--- src/rtl/vector_result_drain.sv ---
// Shadow-buffers one N-element ALU result vector and streams it out one element per valid/ready beat.
// Optional VEC_DRAIN_SUM_EN appends a wrap-around sum beat after the last element.
module vector_result_drain #(
  parameter int BITS  = 8,
  parameter int N     = 64,
  parameter int IDX_W = (N > 1) ? $clog2(N) : 1
) (
  input  logic             clk,
  input  logic             rst_n,
  input  logic [BITS-1:0]  vec_in [N-1:0],
  input  logic             vec_valid,
  output logic             vec_ready,
  output logic [BITS-1:0]  m_data,
  output logic [IDX_W-1:0] m_index,
  output logic             m_last,
  output logic             m_valid,
  input  logic             m_ready,
  output logic             busy,
  output logic             dropped,
  input  logic             clr_dropped
);

  typedef enum logic {IDLE, SEND} state_t;

  state_t           state_q, state_d;
  logic [BITS-1:0]  shadow_q [N-1:0];
  logic [IDX_W-1:0] idx_q, idx_d;
  logic             dropped_q, dropped_d;
  logic             capture, xfer, at_end;

`ifdef VEC_DRAIN_SUM_EN
  logic [BITS-1:0]  acc_q, acc_d;
  logic             sum_q, sum_d;
`endif

  assign capture = vec_valid && (state_q == IDLE);
  assign xfer    = (state_q == SEND) && m_ready;
  assign at_end  = (idx_q == IDX_W'(N - 1));

  always_comb begin
    state_d   = state_q;
    idx_d     = idx_q;
    dropped_d = dropped_q;
`ifdef VEC_DRAIN_SUM_EN
    acc_d     = acc_q;
    sum_d     = sum_q;
`endif
    // Set has priority over clear so an overlap in the same cycle is never lost.
    if (vec_valid && (state_q == SEND)) dropped_d = 1'b1;
    else if (clr_dropped)               dropped_d = 1'b0;

    case (state_q)
      IDLE: begin
        if (capture) begin
          state_d = SEND;
          idx_d   = '0;
`ifdef VEC_DRAIN_SUM_EN
          acc_d   = '0;
          sum_d   = 1'b0;
`endif
        end
      end
      SEND: begin
        if (xfer) begin
`ifdef VEC_DRAIN_SUM_EN
          if (sum_q) begin
            state_d = IDLE;
            sum_d   = 1'b0;
            idx_d   = '0;
          end else begin
            acc_d = acc_q + shadow_q[idx_q];
            if (at_end) begin
              sum_d = 1'b1;
              idx_d = '0;
            end else begin
              idx_d = idx_q + IDX_W'(1);
            end
          end
`else
          if (at_end) begin
            state_d = IDLE;
            idx_d   = '0;
          end else begin
            idx_d = idx_q + IDX_W'(1);
          end
`endif
        end
      end
      default: state_d = IDLE;
    endcase
  end

  always_ff @(posedge clk or negedge rst_n) begin
    if (!rst_n) begin
      state_q   <= IDLE;
      idx_q     <= '0;
      dropped_q <= 1'b0;
      for (int i = 0; i < N; i++) shadow_q[i] <= '0;
`ifdef VEC_DRAIN_SUM_EN
      acc_q     <= '0;
      sum_q     <= 1'b0;
`endif
    end else begin
      state_q   <= state_d;
      idx_q     <= idx_d;
      dropped_q <= dropped_d;
      if (capture) shadow_q <= vec_in;
`ifdef VEC_DRAIN_SUM_EN
      acc_q     <= acc_d;
      sum_q     <= sum_d;
`endif
    end
  end

  assign vec_ready = (state_q == IDLE);
  assign busy      = (state_q == SEND);
  assign m_valid   = (state_q == SEND);
  assign m_index   = idx_q;
  assign dropped   = dropped_q;

`ifdef VEC_DRAIN_SUM_EN
  assign m_data = sum_q ? acc_q : shadow_q[idx_q];
  assign m_last = (state_q == SEND) && sum_q;
`else
  assign m_data = shadow_q[idx_q];
  assign m_last = (state_q == SEND) && at_end;
`endif

endmodule
--- config.mk ---
export PLATFORM = asap7
export DESIGN_NAME = vector_result_drain
export DESIGN_NICKNAME = d
export VERILOG_FILES = /design/src/rtl/vector_result_drain.sv
export SDC_FILE = /design/constraint.sdc
export NUM_CORES = 1
export LEC_CHECK = 0
export BUFFER_PORTS_ARGS = -buffer_cell BUFx4_ASAP7_75t_R
export CAP_MARGIN = 20
export CORE_ASPECT_RATIO = 1.5
export CORE_MARGIN = 1
export CORE_UTILIZATION = 57
export CORNER = BC
export DETAILED_ROUTE_END_ITERATION = 10
export PLACE_DENSITY = 0.82
export SYNTH_ARGS = -nofsm -noshare
export SYNTH_HDL_FRONTEND = slang
export SYNTH_SLANG_ARGS = --single-unit
--- constraint.sdc ---
# times in ps, capacitances in fF
create_clock -name clk -period 225 [get_ports clk]
set_input_delay 11.25 -clock clk [delete_from_list [all_inputs] [get_ports clk]]
set_output_delay 11.25 -clock clk [all_outputs]
set_load 1 [all_outputs]
==> qor.csv, run 1 <==
stage,metric,value,unit
setup_path,crit_required,214,ps
setup_path,crit_path_max_fanout,40,
hold_path,min-delay-path-class,in -> reg,
clock_tree,cts.sinks,520,
drt,detail-route-antenna-nets,0,
finish,post-route-util,0.922,
pwr,power_density,18000,mW/mm^2
finish,final_common_cell,BUFx2,
floorplanning,ios,536,
logic_synthesis,async_flop_share,1.00,
setup_path,startpoint_type,register,
setup_path,crit_type,reg -> out,
global_route,grt_pass1_wl,19300,microns
pwr,power,11.1,mW
drt,vias,44700,
finish,area_growth,59.9,%
hold_path,worstHoldStart,vec_in[175],
sta,relSlewSlack,0.169,
finish,num_antenna_cells,0,
logic_synthesis,netlist.area_leader.share,0.510,
setup_path,timing.rr.start,busy,
floorplanning,dieHeight,33.9,microns
floorplanning,row_count,117,
pwr,leakage,361,nW
sta,worst_pin_slew,266,ps
clock_tree,clk_latency,76,ps
sta,hold_ws,-16.0,ps
placement,gp_routability_congestion,0.632,
setup_path,crit_arrival,334,ps
outcome,violations,"negative hold slack, negative setup slack",
placement,place_ws,-31.6,ps
global_route,gr-usage-all-layers,0.197,
global_route,grt-ovfl-total,0,
drt,wire_per_inst,3.16,microns
sta,max_freq,2900,MHz
sta,skew,7.02,ps
placement,numPortBuffers,535,
clock_tree,cts_root_buf,BUFx8,
sta,setup_viol,10,
global_route,grt_start_max_net_pins,82,
finish,nNetsFinal,5933,
drt,finalWirelength,17900,microns
logic_synthesis,yosysSeqAreaShare,0.510,
sta,min_period,345,ps
drt,drc,0,
floorplanning,dieArea,788,sq um
sta,fin_tns_setup,-979,ps
clock_tree,cts_buffers,25,
sta,fin_crit_sh,1.53,
sta,final_hold_viol_count,376,
clock_tree,cts-htree-levels,1,
finish,fillers,1501,
sta,grt_setup_unrepaired,true,
setup_path,crit_path_start,m_index[0],
logic_synthesis,synth-seq-cells,520,
global_route,grt_pass1_vias,32900,
logic_synthesis,synth_area_leaders,"DFFASRHQNx1, AO21x1, NAND2x1",
placement,hpwl,8530,microns
sta,slew_viol_final,0,
floorplanning,core-area,670,sq um
job,cap_violations,0,
logic_synthesis,ys.flop_type,DFFASRHQNx1,
finish,drive_gt1_frac,0.560,
floorplanning,start_util,0.576,
finish,stdcell_area,618,sq um
logic_synthesis,synth_area,386,sq um
floorplanning,fp.dieW,23.3,microns
logic_synthesis,syn_avg_cell_area,0.148,sq um
placement,placedCellCount,3857,
logic_synthesis,yosysWarnings,1,
drt,first_iter_violations,1493,
clock_tree,cts_tree,done,
clock_tree,cts_max_path_buffers,3,
drt,dr.pass1.iters,5,
logic_synthesis,yosys.area.top_type,DFFASRHQNx1,
drt,vias_per_cell,7.88,
sta,finalWorstSetupSlack,-120,ps
setup_path,setup.worst_path.end_class,output pin,
outcome,outcome,"complete, but fails checks",
finish,layout.cells.non_filler,5668,
logic_synthesis,synth.distinct_cells,32,
pwr,ir_worst_vdd,13.2,mV
placement,dpl_cell_area,473,sq um
finish,most-common-layout-cells,"BUFx2, BUFx4, DFFASRHQNx1, TIEHIx1, AO21x1",
clock_tree,path_clk_slew,22,ps
logic_synthesis,syn_inst,2612,
-- power by group --
group          leakage, nW  total (mW)  internal, mW  switching (mW)
sequential            63.7        3.74          3.41           0.335
combinational          287        4.80          2.66            2.14
clock                 10.2        2.55          1.22            1.33
total                  361        11.1          7.29            3.81
-- sequential cells by signal, summed over array words and instances (netlist names) --
register  cells
shadow_q    512
m_index       6
busy          1
dropped       1
-- worst max-delay path, stage by stage (launching register included) --
cell and delay (ps):
DFFASRHQNx1 47, BUFx3 19, BUFx3 18, BUFx10 22, AND2x2 27, AO21x1 17
AO22x1 20, OR3x1 24, OAI21x1 10, AO222x2 24, BUFx6f 12
-- cells in the mapped netlist (all sizes together), types with 5 or more instances --
cell / count
AO221: 15
OR3: 37
OR4: 6
AND3: 93
INV: 91
AO22: 36
BUF: 217
AOI22: 16
NOR2: 228
AND2: 187
DFFASRHQN: 520
AOI211: 5
AO21: 510
OAI21: 17
NAND2: 291
AO222: 17
OA21: 236
OA211: 71
-- layer usage --
layer	GRT usage	wire (microns)
M3	0.422	8890
M4	0.0592	3470
M5	0.0755	1700
M6	0.00135	28
M7	0.00211	29
M2	0.411	3810
-- cell families (layout without fill, tap and decap cells) --
logic type	after synthesis	in the layout	share of synthesized area
AO/OA/AOI/OAI	929	929	0.241
AND/OR/NAND/NOR	853	853	0.194
flip-flops	520	520	0.510
buffers and inverters	308	2611	0.0552
other	1	520	0.000113
XOR/XNOR	1	1	0.000415
-- area by class of cell --
class,instances,area (sq um),share of cell area
multi-input cells,1783,168,0.272
repair buffers,2475,208,0.337
clock inverters,10,1.28,0.00208
clock buffers,35,9.42,0.0152
flip-flops and latches,520,197,0.319
inverters,91,4.11,0.00665
tie cells,520,22.7,0.0368
well taps,234,6.82,0.0110
-- timing repair --
item,CTS,global route
pin swaps,20,5
hold buffers,786,946
endpoints found under the hold margin,686,520
setup buffers,17,7
gates cloned,8,2
setup endpoints to repair,10,32
-- final timing paths --
path                       depth (start not counted)  slack, ps       endpoint
min reg2reg                                        2         50  shadow_q[238]
max reg2reg                                        6         -4  shadow_q[460]
min                                                5        -16  shadow_q[175]
max                                               10       -120      m_data[1]
min in group asynchronous                          6         10  shadow_q[500]
max in group asynchronous                          7        100   shadow_q[63]
No activity file was read; power rests on OpenSTA's default activity.
==> run 2, diff against run 1 <==
ABC_AREA = 1   (was not set)
CORE_UTILIZATION = 50   (was 57)
PLACE_DENSITY = 0.73   (was 0.82)
==> run 2 against run 1 <==
Net effect:
- the flow still finishes with violations (negative hold slack, negative setup slack)
- flip-flop and latch count unchanged
- critical endpoint is now m_data[6]
- power up 71%
- sequential share of layout area down 1.8 points
- sequential power up 67%
- via count down 6.4%
- worst hold slack worse by 8.1 ps
- setup slack better by 18 ps
- largest power group unchanged
==> qor.csv, run 2 <==
stage,metric,value,unit,change
floorplanning,row_count,129,,+10%
logic_synthesis,netlist.area_leader.share,0.478,,-0.0316
floorplanning,core-area,814,sq um,+21%
logic_synthesis,yosysWarnings,1,,unchanged
clock_tree,path_clk_slew,17,ps,-5 ps
floorplanning,ios,536,,unchanged
pwr,p_sw_frac,0.399,,+0.0564
finish,drive_gt1_frac,0.464,,-0.0953
drt,m2Wirelength,4160,microns,+9.3%
setup_path,crit_buf_inv,4,,unchanged
placement,hpwl,8790,microns,+3.1%
sta,skew,7.30,ps,+0.274 ps
clock_tree,cts.sinks,520,,unchanged
sta,slew_viol_final,0,,unchanged
setup_path,crit_path_frequent_cell,OAI21x1,,
drt,vias_per_cell,6.97,,-12%
hold_path,min-delay-path-class,in -> reg,,
setup_path,startpoint_type,register,,
pwr,p_int,11.4,mW,+56%
sta,worst_pin_slew,245,ps,-21.0 ps
clock_tree,cts_max_path_buffers,3,,unchanged
logic_synthesis,synth_area_leaders,"DFFASRHQNx1, NOR2x1, AO21x1",,
setup_path,crit_type,reg -> out,,
logic_synthesis,synth_compound_area_frac,0.251,,+0.0106
sta,finalWorstSetupSlack,-101,ps,+18.4 ps
pwr,combinationalPowerShare,0.534,,+0.101
drt,routed-wl-m3,8310,microns,-6.5%
drt,detail-route-antenna-nets,0,,unchanged
outcome,outcome,"complete, but fails checks",,
pwr,leakage,335,nW,-7.3%
global_route,grt_pass1_wl,18700,microns,-3.4%
outcome,violations,"negative hold slack, negative setup slack",,
global_route,gr-usage-all-layers,0.156,,-0.0408
finish,largest_reg_flops,512,,unchanged
clock_tree,cts_tree,done,,
setup_path,crit_path_end,m_data[6],,
setup_path,crit_path_start,m_index[0],,
sta,final_hold_viol_count,363,,-3.5%
global_route,grt_start_max_net_pins,108,,+32%
drt,dr.pass1.iters,4,,-1
drt,vias,41800,,-6.4%
logic_synthesis,synth-seq-cells,520,,unchanged
pwr,power_density,29000,mW/mm^2,+62%
setup_path,timing.critical_path.cells,BUFx10 -> BUFx24 -> BUFx12f -> NOR2x1 -> OAI21x1 -> AOI21x1 -> OAI21x1 -> AOI21x1 -> OAI21x1 -> NAND2x1 -> BUFx4f,,
job,cap_violations,0,,unchanged
drt,top_layer,M7,,
sta,setup_viol,26,,+16
setup_path,crit_path_max_fanout,6,,-85%
sta,relSlewSlack,0.234,,+0.0656
drt,finalWirelength,15400,microns,-14%
clock_tree,cts_root_buf,BUFx8,,
placement,numPortBuffers,535,,unchanged
setup_path,crit_family,buffers and inverters,,
pwr,sequentialPowerShare,0.329,,-0.008
finish,nNetsFinal,6236,,+5.1%
finish,fillers,2845,,+90%
floorplanning,fp.dieW,25.4,microns,+9.4%
finish,most-common-layout-cells,"BUFx2, NOR2x1, BUFx4, DFFASRHQNx1, TIEHIx1",,
placement,gp_routability_congestion,0.605,,-4.3%
sta,min_period,326,ps,-18.4 ps
logic_synthesis,ys.flop_type,DFFASRHQNx1,,
pwr,p_sw,7.59,mW,+99%
logic_synthesis,synth_area,412,sq um,+6.6%
logic_synthesis,yosysMostFrequentCell,NOR2x1,,
setup_path,critical-path-max-stage-delay,50,ps,+3 ps
setup_path,crit_required,214,ps,about the same
logic_synthesis,synth_comb_area_leader,compound AO/OA/AOI/OAI gates,,
logic_synthesis,yosys.area.top_type,DFFASRHQNx1,,
floorplanning,start_util,0.506,,-0.0705
setup_path,crit_arrival,315,ps,-18 ps
drt,first_iter_violations,892,,-40%
sta,max_freq,3060,MHz,+5.6%
pwr,power,19.0,mW,+71%
finish,num_antenna_cells,0,,unchanged
floorplanning,dieArea,945,sq um,+20%
logic_synthesis,syn_inst,2815,,+7.8%
logic_synthesis,synth.distinct_cells,28,,-13%
sta,hold_ws,-24.0,ps,-8.07 ps
finish,stdcell_area,655,sq um,+5.9%
logic_synthesis,async_flop_share,1.00,,unchanged
logic_synthesis,syn_avg_cell_area,0.146,sq um,-1.1%
setup_path,worstReg2RegEnd,m_index[5],,
logic_synthesis,synthAdderAreaFrac,0,,unchanged
sta,grt_setup_unrepaired,true,,
sta,fin_crit_sh,1.45,,-0.0819
placement,dpl_cell_area,500,sq um,+5.7%
finish,area_growth,58.9,%,
clock_tree,cts-htree-levels,1,,unchanged
setup_path,reg2reg_depth,9,,+3
global_route,grt-ovfl-total,0,,unchanged
setup_path,rrSetupSlack,-13,ps,-9 ps
drt,drc,0,,unchanged
global_route,grt_pass1_vias,32600,,-1.0%
pwr,clockPowerShare,0.137,,-0.093
drt,wire_per_inst,2.57,microns,-19%
logic_synthesis,synth_xor_area_frac,0.000389,,-0.0000257
hold_path,min_path_cells,4,,-1
setup_path,timing.rr.start,m_index[0],,
finish,regMostFlops,shadow_q,,
drt,route.m4.wl,2190,microns,-37%
clock_tree,clk_latency,76,ps,about the same
setup_path,crit_slowest_cell,DFFASRHQNx1,,
logic_synthesis,synth_common_cells,"NOR2x1, DFFASRHQNx1, AO21x1",,
finish,final_common_cell,BUFx2,,
floorplanning,dieHeight,37.2,microns,+9.6%
logic_synthesis,synthSimpleGateAreaFrac,0.219,,+0.0250
setup_path,critical_path_cell_count,11,,+1
setup_path,setup.worst_path.end_class,output pin,,
logic_synthesis,yosysSeqAreaShare,0.478,,-0.0316
pwr,ir_worst_vdd,9.95,mV,-24%
clock_tree,cts_buffers,26,,+4.0%
-- run 2: cell types whose count changed after synthesis, moves of 37 or more --
cell	previous run	this run
NAND2x1	291	33
NOR2x1	228	975
AOI21x1	2	154
OAI21x1	17	320
OR3x1	37	0
AND2x2	187	11
BUFx2	181	132
OA21x2	236	0
OA211x2	71	0
INVx1	90	25
AND3x1	93	2
-- run 2: power groups by stage --
stage	Sequential (mW)	Combinational (mW)	Clock [mW]
6_report	6.25	10.1	2.61
5_1_grt	6.29	10.4	2.68
3_5_place_dp	6.23	7.62	0
3_3_place_gp	6.23	7.55	0
2_1_floorplan	6.05	5.98	0
4_1_cts	6.17	8.78	2.58
-- run 2: per-layer routing --
| layer | track usage | vias to the layer above |
|---|---|---|
| M1 | - | 14500 |
| M2 | 0.341 | 22200 |
| M3 | 0.354 | 4530 |
| M4 | 0.0341 | 562 |
| M5 | 0.0309 | 4 |
| M6 | 0 | 2 |
| M7 | 0 | - |
-- run 2: through the flow --
step,instances,setup TNS (ps),hold WS (ps),util,setup WS [ps]
finish,5997,-963,-24.0,0.804,-101
floorplan,3334,0,-5.65,-,37.9
global route,5997,-1065,-28.3,0.804,-112
global placement,4082,-132,13.6,0.614,-18.1
detailed placement,4082,-139,12.6,0.614,-19.8
CTS,4981,-950,-53.1,0.708,-103
-- run 2: cell families after synthesis --
family                 after synthesis
flip-flops                         520
other                                1
buffers and inverters              254
AND/OR/NAND/NOR                   1028
AO/OA/AOI/OAI                     1011
XOR/XNOR                             1
-- run 2: worst min path at each step --
| stage | from | end | slack [ps] |
|---|---|---|---|
| 3_3_place_gp | rst_n | shadow_q[347] | 14 |
| 3_5_place_dp | rst_n | shadow_q[330] | 13 |
| 4_1_cts | vec_in[311] | shadow_q[311] | -53 |
| 6_report | vec_in[257] | shadow_q[257] | -24 |
| 2_1_floorplan | rst_n | busy | -6 |
| 5_1_grt | vec_in[257] | shadow_q[257] | -28 |
-- run 2: layout make-up --
class,count,area (sq um),share of cell area
repair buffers,2579,219,0.335
flip-flops and latches,520,197,0.301
multi-input cells,2041,195,0.297
tie cells,520,22.7,0.0347
clock buffers,38,10.2,0.0157
well taps,258,7.52,0.0115
inverters,29,1.56,0.00238
clock inverters,10,1.09,0.00167
repair inverters,2,0.248,0.000379
-- run 2: worst register-to-register path, stage by stage (launching register included) --
cell         delay [ps]
DFFASRHQNx1          49
BUFx3                24
BUFx6f               23
NOR2x1               16
BUFx6f               22
AND2x2               20
NAND2x1              11
NOR2x1               14
NAND2x1              17
AO32x1               23
-- run 2: what timing repair did --
| item | 4_1_cts | 5_1_grt |
|---|---|---|
| pin swaps | 17 | 49 |
| setup endpoints to repair | 16 | 51 |
| setup buffers | 14 | 8 |
| hold endpoints to repair | 1031 | 520 |
| hold buffers | 831 | 1000 |
| gates cloned | 6 | 9 |
| resized for setup | 34 | 66 |
